## src/rtl/debounce_pkg.sv

```systemverilog
// Shared defaults and sizing helper for the debounce bank.
package debounce_pkg;

   localparam int unsigned DEF_NCH        = 5;
   localparam int unsigned DEF_STABLE_CNT = 50000;
   localparam int unsigned DEF_HOLD_CNT   = 50000000;

   // Bits needed to represent max_val, i.e. ceil(log2(max_val+1)), never below 1.
   function automatic int cnt_width(input longint unsigned max_val);
      int w;
      w = 1;
      while ((64'd1 << w) <= max_val) w++;
      return w;
   endfunction

endpackage

```

## src/rtl/debounce_if.sv

```systemverilog
// Switch inputs and debounced outputs of the bank, one bit per channel.
interface debounce_if
   import debounce_pkg::*;
#(
   parameter int unsigned NCH = DEF_NCH
);

   logic [NCH-1:0] btn_in;
   logic [NCH-1:0] btn_level;
   logic [NCH-1:0] btn_press;
   logic [NCH-1:0] btn_release;
   logic [NCH-1:0] btn_hold;

   modport master (
      output btn_in,
      input  btn_level,
      input  btn_press,
      input  btn_release,
      input  btn_hold
   );

   modport slave (
      input  btn_in,
      output btn_level,
      output btn_press,
      output btn_release,
      output btn_hold
   );

endinterface

```

## src/rtl/debounce_chan.sv

```systemverilog
// One debounce channel: 2-flop synchronizer, stability counter, edge pulses.
// Long-press detection is built only when DEBOUNCE_HOLD_EN is defined.
module debounce_chan
   import debounce_pkg::*;
#(
   parameter int unsigned STABLE_CNT = DEF_STABLE_CNT,
   parameter int unsigned HOLD_CNT   = DEF_HOLD_CNT
) (
   input  logic clk_i,
   input  logic rst_ni,
   input  logic btn_i,
   output logic level_o,
   output logic press_o,
   output logic release_o,
   output logic hold_o
);

   localparam int CW = cnt_width(longint'(STABLE_CNT));
   localparam logic [CW-1:0] LAST = CW'(STABLE_CNT - 1);

   logic          sync1_q, sync2_q;
   logic [CW-1:0] cnt_q, cnt_d;
   logic          level_q, level_d;
   logic          press_q, press_d;
   logic          release_q, release_d;

   // Counter only runs while the synchronized input disagrees with the accepted level.
   always_comb begin
      cnt_d     = '0;
      level_d   = level_q;
      press_d   = 1'b0;
      release_d = 1'b0;
      if (sync2_q != level_q) begin
         if (cnt_q == LAST) begin
            level_d   = sync2_q;
            press_d   = sync2_q;
            release_d = ~sync2_q;
         end else begin
            cnt_d = cnt_q + CW'(1);
         end
      end
   end

   always_ff @(posedge clk_i or negedge rst_ni) begin
      if (!rst_ni) begin
         sync1_q   <= 1'b0;
         sync2_q   <= 1'b0;
         cnt_q     <= '0;
         level_q   <= 1'b0;
         press_q   <= 1'b0;
         release_q <= 1'b0;
      end else begin
         sync1_q   <= btn_i;
         sync2_q   <= sync1_q;
         cnt_q     <= cnt_d;
         level_q   <= level_d;
         press_q   <= press_d;
         release_q <= release_d;
      end
   end

   assign level_o   = level_q;
   assign press_o   = press_q;
   assign release_o = release_q;

`ifdef DEBOUNCE_HOLD_EN
   localparam int HW = cnt_width(longint'(HOLD_CNT));
   localparam logic [HW-1:0] HOLD_MAX = HW'(HOLD_CNT);

   logic [HW-1:0] hold_cnt_q, hold_cnt_d;
   logic          hold_q, hold_d;

   // Saturating at HOLD_MAX makes the pulse fire once per press.
   always_comb begin
      hold_cnt_d = '0;
      hold_d     = 1'b0;
      if (level_q) begin
         if (hold_cnt_q != HOLD_MAX) begin
            hold_cnt_d = hold_cnt_q + HW'(1);
            hold_d     = (hold_cnt_q == HOLD_MAX - HW'(1));
         end else begin
            hold_cnt_d = hold_cnt_q;
         end
      end
   end

   always_ff @(posedge clk_i or negedge rst_ni) begin
      if (!rst_ni) begin
         hold_cnt_q <= '0;
         hold_q     <= 1'b0;
      end else begin
         hold_cnt_q <= hold_cnt_d;
         hold_q     <= hold_d;
      end
   end

   assign hold_o = hold_q;
`else
   localparam int unsigned hold_cnt_unused = HOLD_CNT;

   assign hold_o = 1'b0;
`endif

endmodule

```

## src/rtl/debounce_bank.sv

```systemverilog
// Bank of NCH independent switch debouncers; DEBOUNCE_HOLD_EN adds long-press pulses.
module debounce_bank
   import debounce_pkg::*;
#(
   parameter int unsigned NCH        = DEF_NCH,
   parameter int unsigned STABLE_CNT = DEF_STABLE_CNT,
   parameter int unsigned HOLD_CNT   = DEF_HOLD_CNT
) (
   input  logic       clk_50MHz,
   input  logic       reset_n,
   debounce_if.slave  bus
);

   for (genvar i = 0; i < NCH; i++) begin : g_chan
      debounce_chan #(
         .STABLE_CNT (STABLE_CNT),
         .HOLD_CNT   (HOLD_CNT)
      ) u_chan (
         .clk_i     (clk_50MHz),
         .rst_ni    (reset_n),
         .btn_i     (bus.btn_in[i]),
         .level_o   (bus.btn_level[i]),
         .press_o   (bus.btn_press[i]),
         .release_o (bus.btn_release[i]),
         .hold_o    (bus.btn_hold[i])
      );
   end

endmodule
```

## src/flat_wrapper.sv

```systemverilog
// flat-port wrapper written by rule: the top's interface ports become plain ports
module debounce_bank_flat import debounce_pkg::*;
#(
   parameter int unsigned NCH        = DEF_NCH,
   parameter int unsigned STABLE_CNT = DEF_STABLE_CNT,
   parameter int unsigned HOLD_CNT   = DEF_HOLD_CNT
)
  (clk_50MHz, reset_n, bus_btn_in, bus_btn_level, bus_btn_press, bus_btn_release, bus_btn_hold);
  debounce_if #(.NCH(NCH)) bus_i ();
  input  logic clk_50MHz;
  input  logic reset_n;
  input wire logic [$bits(bus_i.btn_in)-1:0] bus_btn_in;
  output wire logic [$bits(bus_i.btn_level)-1:0] bus_btn_level;
  output wire logic [$bits(bus_i.btn_press)-1:0] bus_btn_press;
  output wire logic [$bits(bus_i.btn_release)-1:0] bus_btn_release;
  output wire logic [$bits(bus_i.btn_hold)-1:0] bus_btn_hold;
  assign bus_i.btn_in = bus_btn_in;
  assign bus_btn_level = bus_i.btn_level;
  assign bus_btn_press = bus_i.btn_press;
  assign bus_btn_release = bus_i.btn_release;
  assign bus_btn_hold = bus_i.btn_hold;
  debounce_bank #(.NCH(NCH), .STABLE_CNT(STABLE_CNT), .HOLD_CNT(HOLD_CNT)) u_core (.clk_50MHz(clk_50MHz), .reset_n(reset_n), .bus(bus_i));
endmodule
```

## config.mk

```make
export PLATFORM = asap7
export DESIGN_NAME = debounce_bank_flat
export DESIGN_NICKNAME = d
export VERILOG_FILES = /design/src/rtl/debounce_pkg.sv /design/src/rtl/debounce_if.sv /design/src/rtl/debounce_chan.sv /design/src/rtl/debounce_bank.sv /design/src/flat_wrapper.sv
export SDC_FILE = /design/constraint.sdc
export NUM_CORES = 1
export LEC_CHECK = 0
export BUFFER_PORTS_ARGS = -buffer_cell BUFx4_ASAP7_75t_R
export CORE_MARGIN = 1
export CORE_UTILIZATION = 60
export CORNER = TC
export DETAILED_ROUTE_END_ITERATION = 8
export PLACE_DENSITY = 0.84
export SYNTH_ARGS = -nofsm -noshare
export SYNTH_HDL_FRONTEND = slang
export SYNTH_SLANG_ARGS = --single-unit
```

## constraint.sdc

```tcl
# times in ps, capacitances in fF
create_clock -name clk_50MHz -period 540 [get_ports clk_50MHz]
set_input_delay 81 -clock clk_50MHz [delete_from_list [all_inputs] [get_ports clk_50MHz]]
set_output_delay 81 -clock clk_50MHz [all_outputs]
set_load 2 [all_outputs]
```

# After elaboration in Yosys (flattened, before gate mapping)
# Cells that the tools add are included.
totals:
  register_bits: 105
  inputBits: 7
  out_inout_bits: 20
  wordCells: 85
classes:
  n_addsub: 5
  eq_ne: 10
  muxes: 30
  n_bitwise: 5
  n_reduce_logical: 5
op_table:
  columns: ["cell", "count"]
  rows:
  - ["16-bit 2-to-1 mux", 10]
  - ["16-bit by 1-bit adder with 16-bit output, second input constant", 5]
  - ["16-bit == test, second input constant", 5]
  - ["1-bit 2-to-1 mux", 20]
  - ["2-bit AND reduction", 5]
  - ["1-bit inequality test", 5]
  - ["1-bit NOT", 5]

# Depth between registers and ports, before layout
# Gate-level depths: netlist of run 1.
depth:
  ltp_word: 3
  depth_mapped: 5

# Cells and area by module
# From an unflattened synthesis of run 1, not the netlist that was laid out.
unflattened:
  hier_cells: 465
  hier_area_um2: 73.556
by_module_without_submodules:
  columns: ["module", "instances", "cells_per_inst", "area_each_um2", "seq_area_each_um2"]
  rows:
  - ["debounce_chan", 5, 93, 14.711, 7.961]

# Least setup slack after synthesis of run 1
# OpenSTA, ideal clock, no wires.
synth_timing:
  path_kind: "register -> register"
  from: "register u_core.g_chan[4].u_chan.cnt_q[0]"
  to: "register u_core.g_chan[4].u_chan.cnt_q[14]"
  setup_ps: 18.7
  arrival_time_ps: 264.3
  required_time_ps: 521.3
  slack_ps: 257.0
  stages_incl_launch_ff: 6
  period_less_slack_ps: 283.0
  path_cell_list: "DFFASRHQNx1 -> OR5x1 -> BUFx3 -> OR5x1 -> XOR2x2 -> AND2x2"
synth_between:
  elab_chain_len: 3
synth_rtl:
  columns: ["item", "line_no", "source"]
  rows:
  - ["start, declared", "debounce_chan.sv:22", "logic [CW-1:0] cnt_q, cnt_d;"]
  - ["start signal, assigned", "debounce_chan.sv:55", "cnt_q <= cnt_d;"]
  - ["16-bit by 1-bit adder with 16-bit output or 16-bit == test (tied branches)", "debounce_chan.sv:39, debounce_chan.sv:34", null]
  - ["16-bit 2-to-1 mux (*)", "debounce_chan.sv:34", "if (cnt_q == LAST) begin"]
  - ["16-bit 2-to-1 mux (*)", "debounce_chan.sv:33", "if (sync2_q != level_q) begin"]
  - ["via u_core.g_chan[4].u_chan.cnt_d[14]", "debounce_chan.sv:22", null]
# The timed path passes the listed nets; every way through them passes the cells marked *.
# A chain may end at the register's enable or synchronous reset.

# Final worst setup path of run 1
# Same ends and word-level chain as after synthesis.

==> flow_metrics.tcl, run 1 <==
set metrics [dict create \
    grt_max_degree 106 \
    synth_warnings 1 \
    ff2ff_path_depth 4 \
    status "finished, final reports clean" \
    swShare_pct 34.2 \
    p_int_mw 0.179 \
    fin_ws_ps 231 \
    seq_power_share_pct 52.2 \
    most-common-layout-cells "DFFASRHQNx1, TIEHIx1, AND3x1" \
    place_ws_ps 239 \
    min_period_ps 309 \
    worst_pin_slew_ps 265 \
    power_density_nw_per_um2 3360 \
    synth_cells 458 \
    clk_pin_slew_ps 32 \
    dieArea_sq_um 169 \
    maxCapViolCount 0 \
    finalSetupTns_ps 0 \
    port_buffers 21 \
    viasPerCell 6.59 \
    drive_gt1_share_pct 19.8 \
    finalSetupViolations 0 \
    cts_setup_buffers 0 \
    p_leak_nw 51.9 \
    startpoint "u_core.g_chan[4].u_chan.cnt_q[0]" \
    cts_num_sinks 105 \
    hold_buffers 0 \
    start_util_pct 61.3 \
    hold_path_end "u_core.g_chan[0].u_chan.sync1_q" \
    diodes 0 \
    worstHoldStart "bus_btn_in[0]" \
    nets 574 \
    postRouteAntennaNets 0 \
    regToRegStartpoint "u_core.g_chan[4].u_chan.cnt_q[0]" \
    firstDrtPassIters 3 \
    path_class "reg2reg" \
    ir_drop_mv 3.03 \
    synth.distinct_cells 22 \
    die_h_um 13.0 \
    cts.repair.resized 0 \
    grt_first_pass_wirelength_um 1840 \
    wire_per_inst_um 1.62 \
    cts_buffers 9 \
    drt_iter0_markers 106 \
    report.final.slew_viol_count 0 \
    power.clock.fraction_pct 39.4 \
    avgSynthCellArea_sq_um 0.158 \
    cts.htree.levels 3 \
    skew_ps 6.34 \
    clockBufferDepth 2 \
    routed-via-count 4286 \
    root_buffer "BUFx4" \
    rows 40 \
    startpoint_type "flip-flop" \
    grt_setup_unrepaired "no" \
    clk_latency_ps 68 \
    pwr-share-comb_pct 8.4 \
    worstHoldPathCells 1 \
    fmax_mhz 3240 \
    drc_errors 0 \
    cp.arrival_ps 358 \
    relSlewSlack_pct 17.1 \
    core_sq_um 118 \
    fin_util_pct 68.3 \
    power_switching_mw 0.0929 \
    dpl.hpwl_um 759 \
    period_share_pct 57.1 \
    ys_seq_area_share_pct 54.8 \
    cp-end-kind "flip-flop" \
    ios 27 \
    ys_ff_latch 105 \
    groute.usage.overall_pct 8.26 \
    r2r_end "u_core.g_chan[4].u_chan.cnt_q[14]" \
    syn2layout_area_growth_pct 11.4 \
    grt_pass1_vias 4105 \
    hp-class "in2reg" \
    cts_tree "built" \
    drt-total-wl_um 1050 \
    required_ps 590 \
    crit_fanout 9 \
    hold_viol_final 0 \
    rrSetupSlack_ps 231 \
    syn_area_sq_um 72.6 \
    gp_congestion 0.562 \
    die_w_um 13.0 \
    overflow 0 \
]
## worst max-delay path, cell delays in order, from the launching register on
cell	delay (ps)
DFFASRHQNx1	83
OR5x1	80
OR5x1	68
XOR2x2	41
AND2x2	19
## flip-flops by register name, summed over array words and instances (netlist names)
name and flops:
u_core.g_chan.u_chan.cnt_q 80, u_core.g_chan.u_chan.level_o 5, u_core.g_chan.u_chan.press_o 5, u_core.g_chan.u_chan.release_o 5, u_core.g_chan.u_chan.sync1_q 5, u_core.g_chan.u_chan.sync2_q 5
## power groups by stage
stage	Combinational, mW	Sequential [mW]	Clock (mW)
finish	0.0228	0.142	0.107
global route	0.0246	0.142	0.116
CTS	0.0226	0.142	0.109
detailed placement	0.0225	0.147	0
global placement	0.0223	0.146	0
floorplan	0.0173	0.146	0
## final cells by class
class	instances	area, sq um
clock buffers	9	0.919
fillers	589	37.6
repair buffers	21	2.14
tie cells	110	4.81
well taps	80	2.33
flip-flops and latches	105	39.8
multi-input cells	290	29.1
inverters	30	1.31
clock inverters	5	0.408
## stage by stage
step / power (mW) / hold WS, ps / cells / instance area, sq um
floorplan: 0.163 / 46.6 / 566 / 77.3
CTS: 0.274 / 15.5 / 650 / 80.8
finish: 0.272 / 15.8 / 650 / 80.8
detailed placement: 0.169 / 47.2 / 636 / 79.5
global placement: 0.169 / 47.2 / 636 / 79.5
global route: 0.282 / 11.0 / 650 / 80.8
## cell usage after synthesis, drive strengths merged
master,instances,area share (%)
AND2,23,2.8
NAND2,43,5.2
AND3,59,7.1
OR4,29,4.1
OR5,11,1.8
OR2,15,1.8
OA21,10,1.4
INV,30,1.8
AOI21,5,0.80
NOR2,5,0.60
OA211,5,0.80
XOR2,20,4.4
TIEHI,1,0.060
OR3,33,4.0
BUF,31,3.1
DFFASRHQN,105,55
XNOR2,3,0.66
TIELO,1,0.060
OAI21,29,4.7
## routing by layer
metal  wire, um  part of all wire, %  global-route usage [%]  vias to the layer above
M7            0                    0                       0                        -
M2          379                   36                    18.3                     2402
M3          566                   54                    17.4                      203
M5           17                  1.6                    1.85                        0
M4           86                  8.2                    3.09                       24
M1            -                    -                       -                     1657
M6            0                    0                       0                        0
## cell families after synthesis
group / Yosys count / share of synthesized area [%]
AND/OR/NAND/NOR: 218 / 27.3
flip-flops: 105 / 54.8
buffers and inverters: 61 / 4.94
AO/OA/AOI/OAI: 49 / 7.67
XOR/XNOR: 23 / 5.08
other: 2 / 0.121
## how the worst max path moves through the flow
stage,to,slack (ps)
4_1_cts,u_core.g_chan[4].u_chan.cnt_q[14],233
2_1_floorplan,u_core.g_chan[4].u_chan.cnt_q[14],257
6_report,u_core.g_chan[4].u_chan.cnt_q[14],231
5_1_grt,u_core.g_chan[4].u_chan.cnt_q[14],224
3_5_place_dp,u_core.g_chan[4].u_chan.cnt_q[14],239
3_3_place_gp,u_core.g_chan[4].u_chan.cnt_q[14],246
(Power assumes the default switching activity.)
==> run 2: changes to the inputs <==
ABC_AREA = 1   (was default)
CORE_UTILIZATION = 56   (was 60)
PLACE_DENSITY = 0.82   (was 0.84)
clock period = 270 ps   (was 540 ps; I/O delays follow)
==> run 2 against run 1 <==
  * Global-route usage grew 0.12 points
  * First-iteration DRC count up 16%
  * Worst hold slack lost 11 ps
  * Die area grew 34%
  * Sequential share of layout area decreased by 12 points
  * Design area grew 32%
  * Combinational power grew to 2.5 times the previous value
  * Setup slack got worse by 210 ps
  * Routed wire length rose by 40%
  * Maximum frequency up 26%
  * Critical path type unchanged
  * Critical endpoint is now u_core.g_chan[1].u_chan.cnt_q[8]
==> flow_metrics.tcl, run 2 <==
set metrics [dict create \
    status "finished, final reports clean" \
    firstDrtPassIters 4 \
    synth_top_area_share_pct 41.9 \
    report.final.slew_viol_count 0 \
    drt_iter0_markers 123 \
    synth.distinct_cells 28 \
    cts.repair.resized 0 \
    synth_cells 727 \
    wire_per_inst_um 1.53 \
    largest_reg_flops 80 \
    fin_cells 960 \
    dieArea_sq_um 226 \
    clk_latency_ps 68 \
    cp_slowest_cell "DFFASRHQNx1" \
    ys_ff_latch 105 \
    ff2ff_path_depth 5 \
    cts_setup_buffers 0 \
    drive_gt1_share_pct 15.4 \
    placed_cell_area_sq_um 104 \
    start_util_pct 57.8 \
    rows 47 \
    fmax_mhz 4070 \
    hp-class "in2async" \
    crit_fanout 7 \
    cts.htree.levels 3 \
    ios 27 \
    finalSetupTns_ps 0 \
    rrSetupSlack_ps 24 \
    groute.usage.overall_pct 8.38 \
    root_buffer "BUFx4" \
    cp.arrival_ps 299 \
    hold_viol_final 0 \
    avgSynthCellArea_sq_um 0.131 \
    fin_area_sq_um 107 \
    ys_seq_area_share_pct 41.9 \
    cp-end-kind "flip-flop" \
    grt_max_degree 47 \
    postRouteAntennaNets 0 \
    postSynth.asyncResetShare_pct 100 \
    finalSetupViolations 0 \
    syn_area_sq_um 95.0 \
    worst_pin_slew_ps 118 \
    diodes 0 \
    required_ps 323 \
    period_share_pct 91.0 \
    viasPerCell 6.11 \
    synth_warnings 1 \
    die_w_um 15.0 \
    p_leak_nw 69.7 \
    placed_cells 933 \
    fin_util_pct 64.9 \
    drc_errors 0 \
    startpoint_type "flip-flop" \
    wl_m4_um 109 \
    core_sq_um 164 \
    hold_buffers 11 \
    nets 868 \
    grt_setup_unrepaired "no" \
    grt_pass1_vias 5664 \
    cp.buffers_inverters 0 \
    path_class "reg2reg" \
    skew_ps 5.48 \
    routed-via-count 5863 \
    clockBufferDepth 2 \
    crit_chain "NOR2x2 > NAND2x1 > NOR2x1 > XOR2x2 > NOR2x1" \
    relSlewSlack_pct 63.0 \
    dr_wl_m3_um 765 \
    most-common-layout-cells "NOR2x1, NAND2x1, INVx1" \
    gp_congestion 0.581 \
    maxCapViolCount 0 \
    regToRegStartpoint "u_core.g_chan[1].u_chan.cnt_q[0]" \
    synth_most_common_cell "NOR2x1" \
    min_period_ps 246 \
    clk_pin_slew_ps 32 \
    overflow 0 \
    ys_top_cells_by_area "DFFASRHQNx1, NOR2x1, NAND2x1, INVx1, AOI21x1" \
    cts_buffers 9 \
    yosys-top-cells-count "NOR2x1, NAND2x1, INVx1" \
    syn2layout_area_growth_pct 12.4 \
    power_density_nw_per_um2 5640 \
    port_buffers 21 \
    r2r_end "u_core.g_chan[1].u_chan.cnt_q[8]" \
    regMostFlops "u_core.g_chan.u_chan.cnt_q" \
    synth_area_leader_cell "DFFASRHQNx1" \
    path_delay_family "simple AND/OR/NAND/NOR gates" \
    die_h_um 15.0 \
    cts_tree "built" \
    wl_m2_um 561 \
    dpl.hpwl_um 1140 \
    drt-total-wl_um 1470 \
    max_stage_delay_ps 78 \
    cts_num_sinks 105 \
    final_common_cell "NOR2x1" \
    crit_top_cell "NOR2x1" \
    ys.flop_type "DFFASRHQNx1" \
    ir_drop_mv 2.82 \
    grt_first_pass_wirelength_um 2540 \
]
-- run 2: how the worst max path moves through the flow --
stage / startpoint / end / slack, ps / depth (start not counted)
floorplan: u_core.g_chan[1].u_chan.cnt_q[0] / u_core.g_chan[1].u_chan.cnt_q[8] / 40 / 5
global placement: u_core.g_chan[1].u_chan.cnt_q[0] / u_core.g_chan[1].u_chan.cnt_q[8] / 31 / 5
CTS: u_core.g_chan[4].u_chan.level_o / u_core.g_chan[4].u_chan.cnt_q[15] / 24 / 6
finish: u_core.g_chan[1].u_chan.cnt_q[0] / u_core.g_chan[1].u_chan.cnt_q[8] / 24 / 5
detailed placement: u_core.g_chan[1].u_chan.cnt_q[0] / u_core.g_chan[1].u_chan.cnt_q[8] / 24 / 5
global route: u_core.g_chan[4].u_chan.cnt_q[14] / u_core.g_chan[4].u_chan.cnt_q[15] / 16 / 6
-- run 2: through the flow --
step / power [mW] / hold WS (ps) / setup slack, ps
3_3_place_gp: 0.343 / 48.7 / 30.9
6_report: 0.602 / 4.50 / 24.4
5_1_grt: 0.626 / 1.64 / 15.9
2_1_floorplan: 0.329 / 19.3 / 39.9
4_1_cts: 0.607 / 3.48 / 23.8
3_5_place_dp: 0.344 / 48.5 / 24.2
-- run 2: logic make-up after synthesis --
| kind of cell | synth area share (%) |
|---|---|
| xor+xnor | 2.87 |
| simple gates | 37.3 |
| buf+inv | 7.98 |
| compound gates | 9.87 |
| flops | 41.9 |
| other cells | 0.0921 |
-- run 2: report_power, final --
| group | total (mW) | switching, mW | internal (mW) | leakage (nW) |
|---|---|---|---|---|
| clock | 0.264 | 0.161 | 0.103 | 2.29 |
| combinational | 0.0578 | 0.0414 | 0.0164 | 52.1 |
| sequential | 0.280 | 0.00779 | 0.272 | 15.4 |
| total | 0.602 | 0.210 | 0.392 | 69.7 |
-- run 2: per-layer routing --
layer  up-vias  global-route usage (%)  part of all wire, %
M1        2339                       -                    -
M2        3244                    19.5                   38
M3         257                    17.6                   52
M4          23                    1.50                  7.4
M5           0                    2.35                  1.9
M6           0                       0                    0
M7           -                       0                    0
-- run 2: cell type report --
| cell class | count | area [sq um] |
|---|---|---|
| fill | 863 | 57.7 |
| multi-input combinational | 473 | 47.5 |
| sequential | 105 | 39.8 |
| inverter | 121 | 5.54 |
| tie | 110 | 4.81 |
| timing repair buffer | 41 | 3.91 |
| tap | 94 | 2.74 |
| clock buffer | 11 | 1.33 |
| clock inverter | 5 | 1.12 |
==> run 3: changes to the inputs <==
CORE_UTILIZATION = 40   (was 56)
PLACE_DENSITY = 0.64   (was 0.82)
TNS_END_PERCENT = 30   (was default)
==> run 3 against run 2 <==
  * Worst hold slack better by 2.9 ps
  * Register-to-register slack hardly changed
  * Sequential cell count stayed put
  * Via count is 3.1% lower
  * Critical path depth is 1 higher
  * Clock skew is 0.23 ps higher
  * Design area is 0.45% higher
  * Largest cell class unchanged
==> flow_metrics.tcl, run 3 (synthesis gave the netlist of run 2 again) <==
set metrics [dict create \
    status "finished, final reports clean" \
    dpl.hpwl_um 1100 \
    postRouteAntennaNets 0 \
    dieArea_sq_um 303 \
    fmax_mhz 4060 \
    rows 56 \
    final_common_cell "NOR2x1" \
    report.final.slew_viol_count 0 \
    most-common-layout-cells "NOR2x1, NAND2x1, INVx1" \
    start_util_pct 41.0 \
    hold_path_end "u_core.g_chan[2].u_chan.sync1_q" \
    core_sq_um 232 \
    hold_buffers 11 \
    ir_drop_mv 2.41 \
    rrSetupSlack_ps 24 \
    min_period_ps 246 \
    root_buffer "BUFx4" \
    cts_num_sinks 105 \
    syn2layout_area_growth_pct 12.9 \
    diodes 0 \
    crit_chain "INVx2 > NAND2x1 > NOR2x1 > NAND2x2 > OAI21x1 > AOI21x1" \
    cp-end-kind "flip-flop" \
    worstHoldStart "bus_btn_in[2]" \
    largest_reg_flops 80 \
    drt_iter0_markers 68 \
    placed_cell_area_sq_um 105 \
    clk_latency_ps 69 \
    grt_setup_unrepaired "no" \
    worst_pin_slew_ps 135 \
    highest_layer "M5" \
    p_leak_nw 70.7 \
    dr_wl_m3_um 687 \
    max_stage_delay_ps 78 \
    hp-class "in2reg" \
    r2r_end "u_core.g_chan[4].u_chan.cnt_q[15]" \
    period_share_pct 91.2 \
    cp.arrival_ps 295 \
    clockBufferDepth 2 \
    overflow 0 \
    cts_tree "built" \
    cts_buffers 9 \
    nets 875 \
    viasPerCell 5.77 \
    regMostFlops "u_core.g_chan.u_chan.cnt_q" \
    drc_errors 0 \
    wire_per_inst_um 1.43 \
    required_ps 319 \
    die_h_um 17.4 \
    ios 27 \
    drive_gt1_share_pct 16.0 \
    worstHoldPathCells 3 \
    cts.repair.resized 0 \
    finalSetupViolations 0 \
    wl_m2_um 628 \
    die_w_um 17.4 \
    ff2ff_path_depth 6 \
    clk_pin_slew_ps 33 \
    regToRegStartpoint "u_core.g_chan[4].u_chan.cnt_q[14]" \
    fin_area_sq_um 107 \
    skew_ps 5.71 \
    startpoint_type "flip-flop" \
    maxCapViolCount 0 \
    cp.buffers_inverters 1 \
    wl_m4_um 75 \
    power_density_nw_per_um2 5660 \
    port_buffers 21 \
    drt-total-wl_um 1410 \
    firstDrtPassIters 4 \
    path_delay_family "flip-flops" \
    finalSetupTns_ps 0 \
    hold_viol_final 0 \
    relSlewSlack_pct 57.7 \
    grt_first_pass_wirelength_um 2430 \
    grt_max_degree 50 \
    grt_pass1_vias 5319 \
    groute.usage.overall_pct 6.02 \
    routed-via-count 5680 \
    path_class "reg2reg" \
    crit_fanout 7 \
    cts.htree.levels 3 \
    cp_slowest_cell "DFFASRHQNx1" \
    cts_setup_buffers 0 \
    gp_congestion 0.557 \
]
==> run 3: area by class of cell <==
class	instances	area, sq um
fillers	1266	125
multi-input cells	473	47.5
flip-flops and latches	105	39.8
inverters	121	5.54
tie cells	110	4.81
repair buffers	48	4.45
well taps	112	3.27
clock buffers	11	1.33
clock inverters	5	0.539
==> run 3: per-layer routing <==
layer	track usage [%]	vias up
M5	1.18	0
M1	-	2353
M4	1.87	25
M2	14.6	3139
M3	11.8	163
M7	0	-
M6	0	0
==> run 3: worst reg2reg max path, stage by stage (launching register included) <==
cell	delay (ps)
DFFASRHQNx1	78
INVx2	18
NAND2x1	15
NOR2x1	19
NAND2x2	21
OAI21x1	47
AOI21x1	29
==> run 3: how the worst max path moves through the flow <==
| stage | startpoint | endpoint | slack, ps | depth (start not counted) |
|---|---|---|---|---|
| finish | u_core.g_chan[4].u_chan.cnt_q[14] | u_core.g_chan[4].u_chan.cnt_q[15] | 24 | 6 |
| CTS | u_core.g_chan[4].u_chan.cnt_q[14] | u_core.g_chan[4].u_chan.cnt_q[15] | 23 | 6 |
| floorplan | u_core.g_chan[1].u_chan.cnt_q[0] | u_core.g_chan[1].u_chan.cnt_q[8] | 40 | 5 |
| detailed placement | u_core.g_chan[1].u_chan.cnt_q[0] | u_core.g_chan[1].u_chan.cnt_q[8] | 25 | 5 |
| global placement | u_core.g_chan[1].u_chan.cnt_q[0] | u_core.g_chan[1].u_chan.cnt_q[8] | 29 | 5 |
| global route | u_core.g_chan[4].u_chan.cnt_q[14] | u_core.g_chan[4].u_chan.cnt_q[15] | 12 | 6 |
==> run 3: per-stage QoR <==
step / hold slack (ps) / setup slack [ps] / power [mW] / std cells / util [%]
after CTS: 0.451 / 22.6 / 0.615 / 984 / 46.2
after floorplan: 19.3 / 39.9 / 0.329 / 835 / -
after global placement: 49.1 / 29.1 / 0.345 / 957 / 45.1
after global routing: 1.91 / 12.2 / 0.632 / 985 / 46.3
after detailed placement: 50.5 / 25.3 / 0.345 / 957 / 45.1
final: 7.43 / 23.9 / 0.607 / 985 / 46.3
==> run 3: power breakdown <==
group	internal (mW)	switching (mW)	leakage [nW]
sequential	0.272	0.00731	15.4
clock	0.104	0.165	2.38
combinational	0.0175	0.0414	52.9
